[src/rtl/antirrebote_pkg.sv]
// antirrebote_pkg
// Shared types and default parameters for the pushbutton debouncer.
//   estado_t             : debouncer FSM state encoding
//   N_SYNC_DEF           : default synchronizer depth
//   DEBOUNCE_CYCLES_DEF  : default qualification length (10 ms at 100 MHz)
package antirrebote_pkg;

   typedef enum logic [1:0] {
      IDLE_LOW  = 2'd0,
      WAIT_HIGH = 2'd1,
      IDLE_HIGH = 2'd2,
      WAIT_LOW  = 2'd3
   } estado_t;

   localparam int N_SYNC_DEF          = 2;
   localparam int DEBOUNCE_CYCLES_DEF = 1_000_000;

endpackage

[src/rtl/antirrebote_sincronizador.sv]
// sincronizador
// Multi-flop synchronizer for one asynchronous level input. Reusable for
// any board input that must be brought into the clk domain.
//   clk : system clock, rising edge
//   rst : synchronous active-low reset, clears every stage to 0
//   d   : asynchronous input level
//   q   : synchronized level (last stage)
module sincronizador
   import antirrebote_pkg::*;
#(
   parameter int N_SYNC = N_SYNC_DEF
) (
   input  logic clk,
   input  logic rst,
   input  logic d,
   output logic q
);

   logic [N_SYNC-1:0] sync_reg;

   // Stage 0 captures the raw input; every later stage only resolves
   // metastability of the stage before it.
   generate
      for (genvar gi = 0; gi < N_SYNC; gi++) begin : g_stage
         logic stage_in;
         if (gi == 0) begin : g_first
            assign stage_in = d;
         end else begin : g_next
            assign stage_in = sync_reg[gi-1];
         end

         always_ff @(posedge clk) begin
            if (!rst) begin
               sync_reg[gi] <= 1'b0;
            end else begin
               sync_reg[gi] <= stage_in;
            end
         end
      end
   endgenerate

   assign q = sync_reg[N_SYNC-1];

endmodule

[src/rtl/antirrebote.sv]
// antirrebote
// Debounces and synchronizes one raw pushbutton/switch input. A new level is
// accepted only after DEBOUNCE_CYCLES consecutive equal synchronized samples;
// any disagreeing sample restarts qualification from zero.
//   clk           : system clock, rising edge
//   rst           : synchronous active-low reset
//   senal_entrada : raw asynchronous input level
//   senal_limpia  : debounced, registered level (feeds detector_flanco)
//   ocupado       : high while a candidate level change is being qualified
module antirrebote
   import antirrebote_pkg::*;
#(
   parameter int N_SYNC          = N_SYNC_DEF,
   parameter int DEBOUNCE_CYCLES = DEBOUNCE_CYCLES_DEF
) (
   input  logic clk,
   input  logic rst,
   input  logic senal_entrada,
   output logic senal_limpia,
   output logic ocupado
);

   generate
      if (DEBOUNCE_CYCLES < 2) begin : g_bad_debounce
         $fatal(1, "antirrebote: DEBOUNCE_CYCLES must be 2 or more");
      end
      if (N_SYNC < 2) begin : g_bad_sync
         $fatal(1, "antirrebote: N_SYNC must be 2 or more");
      end
   endgenerate

   localparam int CNT_W = $clog2(DEBOUNCE_CYCLES);
   // The counter never goes past DEBOUNCE_CYCLES-1, which always fits in
   // CNT_W bits, so it cannot wrap.
   localparam logic [CNT_W-1:0] CNT_LAST = CNT_W'(DEBOUNCE_CYCLES - 1);
   localparam logic [CNT_W-1:0] CNT_ONE  = CNT_W'(1);

   logic             s;
   estado_t          estado_reg, estado_next;
   logic [CNT_W-1:0] cnt_reg, cnt_next;
   logic             limpia_reg, limpia_next;

   sincronizador #(
      .N_SYNC (N_SYNC)
   ) u_sincronizador (
      .clk (clk),
      .rst (rst),
      .d   (senal_entrada),
      .q   (s)
   );

   always_ff @(posedge clk) begin
      if (!rst) begin
         estado_reg <= IDLE_LOW;
         cnt_reg    <= '0;
         limpia_reg <= 1'b0;
      end else begin
         estado_reg <= estado_next;
         cnt_reg    <= cnt_next;
         limpia_reg <= limpia_next;
      end
   end

   // In the WAIT states the sample check comes before the terminal count:
   // a disagreeing sample on the last counted edge is a revert, not an accept.
   always_comb begin
      estado_next = estado_reg;
      cnt_next    = cnt_reg;
      limpia_next = limpia_reg;
      case (estado_reg)
         IDLE_LOW: begin
            if (s) begin
               estado_next = WAIT_HIGH;
               cnt_next    = CNT_ONE;
            end
         end
         WAIT_HIGH: begin
            if (!s) begin
               estado_next = IDLE_LOW;
               cnt_next    = '0;
            end else if (cnt_reg == CNT_LAST) begin
               estado_next = IDLE_HIGH;
               limpia_next = 1'b1;
               cnt_next    = '0;
            end else begin
               cnt_next = cnt_reg + CNT_ONE;
            end
         end
         IDLE_HIGH: begin
            if (!s) begin
               estado_next = WAIT_LOW;
               cnt_next    = CNT_ONE;
            end
         end
         WAIT_LOW: begin
            if (s) begin
               estado_next = IDLE_HIGH;
               cnt_next    = '0;
            end else if (cnt_reg == CNT_LAST) begin
               estado_next = IDLE_LOW;
               limpia_next = 1'b0;
               cnt_next    = '0;
            end else begin
               cnt_next = cnt_reg + CNT_ONE;
            end
         end
         default: begin
            estado_next = IDLE_LOW;
            cnt_next    = '0;
            limpia_next = 1'b0;
         end
      endcase
   end

   assign senal_limpia = limpia_reg;
   // Decoded from the state register alone, so it cannot glitch.
   assign ocupado = (estado_reg == WAIT_HIGH) || (estado_reg == WAIT_LOW);

endmodule
[config.mk]
export PLATFORM = ihp-sg13g2
export DESIGN_NAME = antirrebote
export DESIGN_NICKNAME = d
export VERILOG_FILES = /design/src/rtl/antirrebote_pkg.sv /design/src/rtl/antirrebote_sincronizador.sv /design/src/rtl/antirrebote.sv
export SDC_FILE = /design/constraint.sdc
export NUM_CORES = 1
export LEC_CHECK = 0
export ABC_AREA = 1
export BUFFER_PORTS_ARGS = -buffer_cell sg13g2_buf_2
export CAP_MARGIN = 20
export CELL_PAD_IN_SITES_DETAIL_PLACEMENT = 1
export CELL_PAD_IN_SITES_GLOBAL_PLACEMENT = 1
export CORE_MARGIN = 24
export CORE_UTILIZATION = 47
export CTS_CLUSTER_DIAMETER = 80
export DETAILED_ROUTE_END_ITERATION = 8
export PLACE_DENSITY = 0.8
export SETUP_SLACK_MARGIN = 0.1
export SYNTH_ARGS = -nofsm -noshare
export SYNTH_HDL_FRONTEND = slang
export SYNTH_HIERARCHICAL = 1
export SYNTH_SLANG_ARGS = --single-unit
[constraint.sdc]
create_clock -name clk -period 1.9 [get_ports clk]
set_input_delay 0.095 -clock clk [delete_from_list [all_inputs] [get_ports clk]]
set_output_delay 0.095 -clock clk [all_outputs]
set_load 0.02 [all_outputs]
==> results.py, run 1 <==
metrics = {
    "worst_setup_path": {
        "crit_fanout": 4,
        "end_kind": "register",
        "r2r_slack_ns": 0.16,
        "startpoint_type": "register",
        "cp_data_arrival_time_ns": 1.82,
        "regToRegEndpoint": "cnt_reg[16]",
        "crit_required_ns": 1.99,
        "worstSetupPathType": "reg -> reg",
        "r2r_start": "cnt_reg[2]",
        "reg2reg_depth": 11,
    },
    "routing": {
        "drtIter0Drc": 64,
        "via_per_inst": 5.34,
        "postRouteAntennaNets": 0,
        "firstDrtPassIters": 4,
        "vias": 1143,
        "routedWlPerCell_um": 19.9,
        "drc": 0,
        "wl_um": 4250,
    },
    "sta": {
        "fmax_mhz": 576,
        "fin_crit_sh": 0.913,
        "hold_slack_ns": 0.0447,
        "worst_pin_slew_ns": 0.230,
        "final_max_slew_viol_count": 0,
        "min_period_ns": 1.74,
        "slew_headroom": 0.908,
        "tns_ns": 0,
        "drv_fanout": 0,
        "setup_viol": 0,
        "hold_violations": 0,
        "skew_ns": 0.00246,
        "rsz0062_at_grt": "no",
    },
    "logic_synthesis": {
        "synthMuxAreaShare": 0,
        "synth_area_sq_um": 2410,
        "syn_inst": 165,
        "synth_top_area_frac": 0.509,
        "synth-warning-count": 4,
        "synth_comb_area_leader": "simple AND/OR/NAND/NOR gates",
        "yosysTopAreaCell": "dfrbpq_1",
        "syn_area_per_cell_sq_um": 14.6,
        "synth_simple_gate_area_share": 0.290,
        "ys_seq_area_frac": 0.509,
        "synth-compound-area-share": 0.117,
        "synthXorXnorAreaFrac": 0.00603,
        "ys_seq_elements": 25,
        "yosys-top-cells-area": "dfrbpq_1, nand2_1, a21oi_1",
        "synth_cell_types": 25,
    },
    "clock_network": {
        "cts.sinks": 25,
        "numCtsBuffers": 5,
        "clkTransAtPathRegs_ns": 0.05,
        "cts_root_buf": "buf_4",
        "holdBufCountCts": 0,
        "cts_tree": "done",
        "clock_latency_ns": 0.20,
        "clockBufferDepth": 2,
        "htree_levels": 2,
    },
    "hold_path": {
        "hold_depth": 3,
        "hold-path-endpoint": "u_sincronizador/g_stage[1].stage_in",
        "hp-class": "in -> reg",
        "worstHoldStart": "senal_entrada",
    },
    "floorplan": {
        "die_area_sq_um": 14300,
        "pin_count": 5,
        "die_x_um": 120,
        "tapCellCount": 0,
        "num_rows": 18,
        "start_util": 0.494,
        "core_sq_um": 4870,
        "die_y_um": 120,
    },
    "global_route": {
        "grt_use_total": 0.0435,
        "grt_most_used_layer": "Metal2",
        "grt_pass1_vias": 1209,
        "metal3_usage": 0.0681,
        "grtUsagemetal2": 0.111,
        "use_metal4": 0,
        "antenna_found_initial": 0,
        "grt-ovfl-total": 0,
        "grt_max_degree": 9,
        "grt_pass1_wl_um": 6960,
    },
    "finish": {
        "area_delta_synth_final_pct": 17.3,
        "largest_reg_flops": 20,
        "drive_gt1_frac": 0.117,
        "design_area_sq_um": 2820,
        "diodes": 0,
        "finalNonFillerCells": 214,
        "postLayoutCoreUtil": 0.580,
        "nNetsFinal": 216,
        "fillerInstances": 374,
    },
    "pwr": {
        "p_leak_nw": 108,
        "ir_worst_vdd_uv": 3260,
        "powerDensity_nw_per_um2": 372,
    },
    "placement": {
        "dpl-instance-area_sq_um": 2620,
        "dp_hpwl_um": 3090,
        "port_buffers": 4,
        "place_congestion": 0.462,
        "post-place-cells": 193,
    },
    "flow_run": {
        "cap_violations": 0,
    },
    "status": {
        "status": "finished clean",
    },
}
critical path, stage by stage, from the launching register on:
cell and delay, ns:
dfrbpq_2 0.20, nand3_1 0.14, nor3_2 0.13, nand4_1 0.21, nor3_2 0.16, nand4_1 0.11, buf_2 0.12, nor3_2 0.15
inv_2 0.07, nor4_2 0.17, buf_1 0.12, nor3_2 0.04
per-stage QoR:
stage	worst slack (ns)	power [W]
after detailed placement	0.110	0.000830
final	0.165	0.00105
after floorplan	0.375	0.000800
after global routing	0.0414	0.00110
after CTS	0.118	0.00106
after global placement	0.192	0.000828
kinds of logic after synthesis:
| logic type | count (synthesis) |
|---|---|
| buffers and inverters | 30 |
| XOR/XNOR | 1 |
| AND/OR/NAND/NOR | 78 |
| other | 2 |
| AO/OA/AOI/OAI | 29 |
| flip-flops | 25 |
worst max-delay path by stage:
stage             endpoint       start  slack [ns]
2_1_floorplan  cnt_reg[19]  cnt_reg[0]        0.38
3_3_place_gp   cnt_reg[19]  cnt_reg[0]        0.19
3_5_place_dp   cnt_reg[19]  cnt_reg[0]        0.11
4_1_cts        cnt_reg[17]  cnt_reg[0]        0.12
5_1_grt        cnt_reg[19]  cnt_reg[2]        0.04
6_report       cnt_reg[16]  cnt_reg[2]        0.16
repair_timing:
item,4_1_cts,5_1_grt
pin swaps,1,7
endpoints found under the hold margin,0,0
setup buffers,1,12
endpoints found under the setup margin,2,6
resized for setup,0,5
layer usage:
metal	vias to the layer above	routed length [um]
Metal4	0	89
Metal1	634	-
Metal5	-	0
Metal3	16	1740
Metal2	493	2420
placed cells by master, fill, tap and decap left out, drive strengths merged:
master,Yosys,routed
nand2b,1,1
nand4,5,5
nor2,14,14
and3,1,1
and2,1,1
nand3b,1,1
nor4,2,2
inv,26,29
buf,4,27
a221oi,3,3
xor2,1,1
o21ai,8,8
nand2,31,31
a22oi,1,1
tiehi,2,25
dfrbpq,25,25
nor3,12,12
nand3,8,8
a21oi,17,17
nor2b,2,2
layout make-up:
| class | count | area [sq um] | area share |
|---|---|---|---|
| Clock buffer | 5 | 72.6 | 0.0257 |
| Clock inverter | 3 | 16.3 | 0.00579 |
| Inverter | 26 | 145 | 0.0514 |
| Multi-Input combinational cell | 108 | 1010 | 0.357 |
| Sequential cell | 25 | 1230 | 0.436 |
| Tie cell | 25 | 181 | 0.0643 |
| Timing Repair Buffer | 22 | 169 | 0.0598 |
Yosys cell counts:
library cell / number
inv_1: 24
inv_2: 2
nand2_2: 2
buf_1: 4
o21ai_1: 8
nand2_1: 29
a21oi_1: 17
nor3_2: 4
nor3_1: 8
nand3_1: 8
nand2b_1: 1
a221oi_1: 3
xor2_1: 1
nand3b_1: 1
nor4_1: 1
nand4_1: 5
tiehi: 2
and2_1: 1
and3_1: 1
dfrbpq_1: 25
nor2b_1: 2
nor2_2: 1
nor2_1: 13
nor4_2: 1
a22oi_1: 1
power by group:
group | internal (W) | switching [W]
Clock | 0.000102 | 0.000124
Combinational | 0.0000241 | 0.0000679
Sequential | 0.000726 | 0.00000632
Total | 0.000852 | 0.000198
No activity file was read; power rests on OpenSTA's default activity.
==> run 2: changes to the inputs <==
--- a/config.mk
+++ b/config.mk
@@ -15,8 +15,10 @@
 export CTS_CLUSTER_DIAMETER = 80
 export DETAILED_ROUTE_END_ITERATION = 8
 export PLACE_DENSITY = 0.8
+export RECOVER_POWER = 25
 export SETUP_SLACK_MARGIN = 0.1
 export SYNTH_ARGS = -nofsm -noshare
 export SYNTH_HDL_FRONTEND = slang
 export SYNTH_HIERARCHICAL = 1
 export SYNTH_SLANG_ARGS = --single-unit
+export TNS_END_PERCENT = 50
==> constraint.sdc (replaced) <==
create_clock -name clk -period 1.9 [get_ports clk]
set_input_delay 0.38 -clock clk [delete_from_list [all_inputs] [get_ports clk]]
set_output_delay 0.38 -clock clk [all_outputs]
set_load 0.02 [all_outputs]
==> results.py, run 2 (same netlist as run 1, synthesis figures left out) <==
metrics = {
    "status": {
        "status": "finished clean",
    },
    "finish": {
        "diodes": 0,
        "drive_gt1_frac": 0.0981,
        "area_delta_synth_final_pct": 16.8,
        "design_area_sq_um": 2810,
        "layout_commonest_cell": "nand2_1",
        "nNetsFinal": 216,
        "largest_reg_flops": 20,
        "layout_common_cells": "nand2_1, inv_1, tiehi",
    },
    "floorplan": {
        "die_x_um": 120,
        "core_sq_um": 4870,
        "tapCellCount": 0,
        "pin_count": 5,
        "start_util": 0.494,
        "num_rows": 18,
        "die_area_sq_um": 14300,
        "die_y_um": 120,
    },
    "global_route": {
        "grt-ovfl-total": 0,
        "metal3_usage": 0.0681,
        "use_metal4": 0,
        "antenna_found_initial": 0,
        "grt_most_used_layer": "Metal2",
        "grtUsagemetal2": 0.111,
        "grt_pass1_wl_um": 6960,
        "grt_max_degree": 9,
        "grt_pass1_vias": 1209,
        "grt_use_total": 0.0435,
    },
    "clock_network": {
        "htree_levels": 2,
        "clockBufferDepth": 2,
        "clock_latency_ns": 0.20,
        "cts.sinks": 25,
        "cts_root_buf": "buf_4",
        "clkTransAtPathRegs_ns": 0.05,
        "numCtsBuffers": 5,
        "cts_tree": "done",
        "holdBufCountCts": 0,
    },
    "placement": {
        "place_congestion": 0.462,
        "dpl-instance-area_sq_um": 2620,
        "dp_hpwl_um": 3090,
        "port_buffers": 4,
    },
    "routing": {
        "postRouteAntennaNets": 0,
        "via_per_inst": 5.38,
        "wl_um": 4260,
        "vias": 1151,
        "drc": 0,
        "routedWlPerCell_um": 19.9,
        "firstDrtPassIters": 4,
        "drtIter0Drc": 66,
    },
    "worst_setup_path": {
        "cpMaxStageDelayCell": "nand4_1",
        "crit_required_ns": 1.99,
        "crit_fanout": 4,
        "cp_slowest_stage_delay_ns": 0.21,
        "startpoint_type": "register",
        "r2r_slack_ns": 0.17,
        "cp_top_family": "simple AND/OR/NAND/NOR gates",
        "worstSetupPathType": "reg -> reg",
        "path_cells": "nand3_1 -> nor3_2 -> nand4_1 -> nor3_2 -> nand4_1 -> buf_2 -> nor3_2 -> inv_2 -> nor4_2 -> buf_1 -> nor3_2",
        "critPathMostFrequentCell": "nor3_2",
        "path_buf_inv": 3,
        "cp_data_arrival_time_ns": 1.82,
        "end_kind": "register",
    },
    "hold_path": {
        "hp-class": "reg -> reg",
    },
    "sta": {
        "skew_ns": 0.00240,
        "fmax_mhz": 576,
        "hold_violations": 0,
        "min_period_ns": 1.73,
        "fin_crit_sh": 0.913,
        "setup_viol": 0,
        "rsz0062_at_grt": "no",
        "slew_headroom": 0.903,
        "tns_ns": 0,
        "final_max_slew_viol_count": 0,
        "drv_fanout": 0,
        "worst_pin_slew_ns": 0.243,
    },
    "flow_run": {
        "cap_violations": 0,
    },
    "pwr": {
        "pwr-share-seq": 0.697,
        "ir_worst_vdd_uv": 2800,
        "internal_power_w": 0.000851,
        "power.share.clock": 0.216,
        "switching_share": 0.189,
        "p_leak_nw": 108,
        "p_sw_w": 0.000198,
        "powerDensity_nw_per_um2": 373,
        "combPwrFrac": 0.086,
    },
}
## run 2: layout make-up
cell class	count	area, sq um
Clock buffer	5	72.6
Clock inverter	3	16.3
Tie cell	25	181
Sequential cell	25	1230
Inverter	26	145
Multi-Input combinational cell	108	1000
Fill cell	374	2060
Timing Repair Buffer	22	165
## run 2: worst reg2reg max path: cells and delay by family, from the launching register on
kind	cells	stage delay, ns
buffers and inverters	3	0.31
AND/OR/NAND/NOR	8	1.11
flip-flops	1	0.20
## run 2: power by group through the flow
stage | Combinational, W | Clock (W) | Sequential, W
floorplan | 0.0000565 | 0 | 0.000743
global placement | 0.0000852 | 0 | 0.000743
detailed placement | 0.0000864 | 0 | 0.000743
CTS | 0.0000863 | 0.000237 | 0.000732
global route | 0.000103 | 0.000261 | 0.000731
finish | 0.0000907 | 0.000227 | 0.000732
## run 2: per-stage QoR
step	total power [W]	hold WS (ns)	instances	setup slack, ns	utilization
4_1_cts	0.00106	0.260	202	0.118	0.557
6_report	0.00105	0.264	214	0.165	0.578
5_1_grt	0.00109	0.280	214	0.0414	0.578
3_5_place_dp	0.000830	0.246	193	0.110	0.538
3_3_place_gp	0.000828	0.245	193	0.192	0.538
2_1_floorplan	0.000800	0.240	188	0.375	-
## run 2: what timing repair did
item | 4_1_cts | 5_1_grt
setup buffers | 1 | 12
gates resized for setup | 0 | 5
setup endpoints to repair | 2 | 6
pin swaps | 1 | 7
## run 2: worst paths after layout
kind | start | to | cells after the start
max | cnt_reg[2] | cnt_reg[16] | 11
min | u_sincronizador/g_stage[1].stage_in | u_sincronizador/q | 2
max reg2reg | cnt_reg[2] | cnt_reg[16] | 11
min reg2reg | u_sincronizador/g_stage[1].stage_in | u_sincronizador/q | 2
## run 2: per-layer routing
| metal | part of all wire | wire length, um | vias to the layer above |
|---|---|---|---|
| Metal2 | 0.57 | 2430 | 496 |
| Metal1 | - | - | 633 |
| Metal4 | 0.019 | 79 | 2 |
| Metal5 | 0.00023 | 1 | - |
| Metal3 | 0.41 | 1750 | 20 |
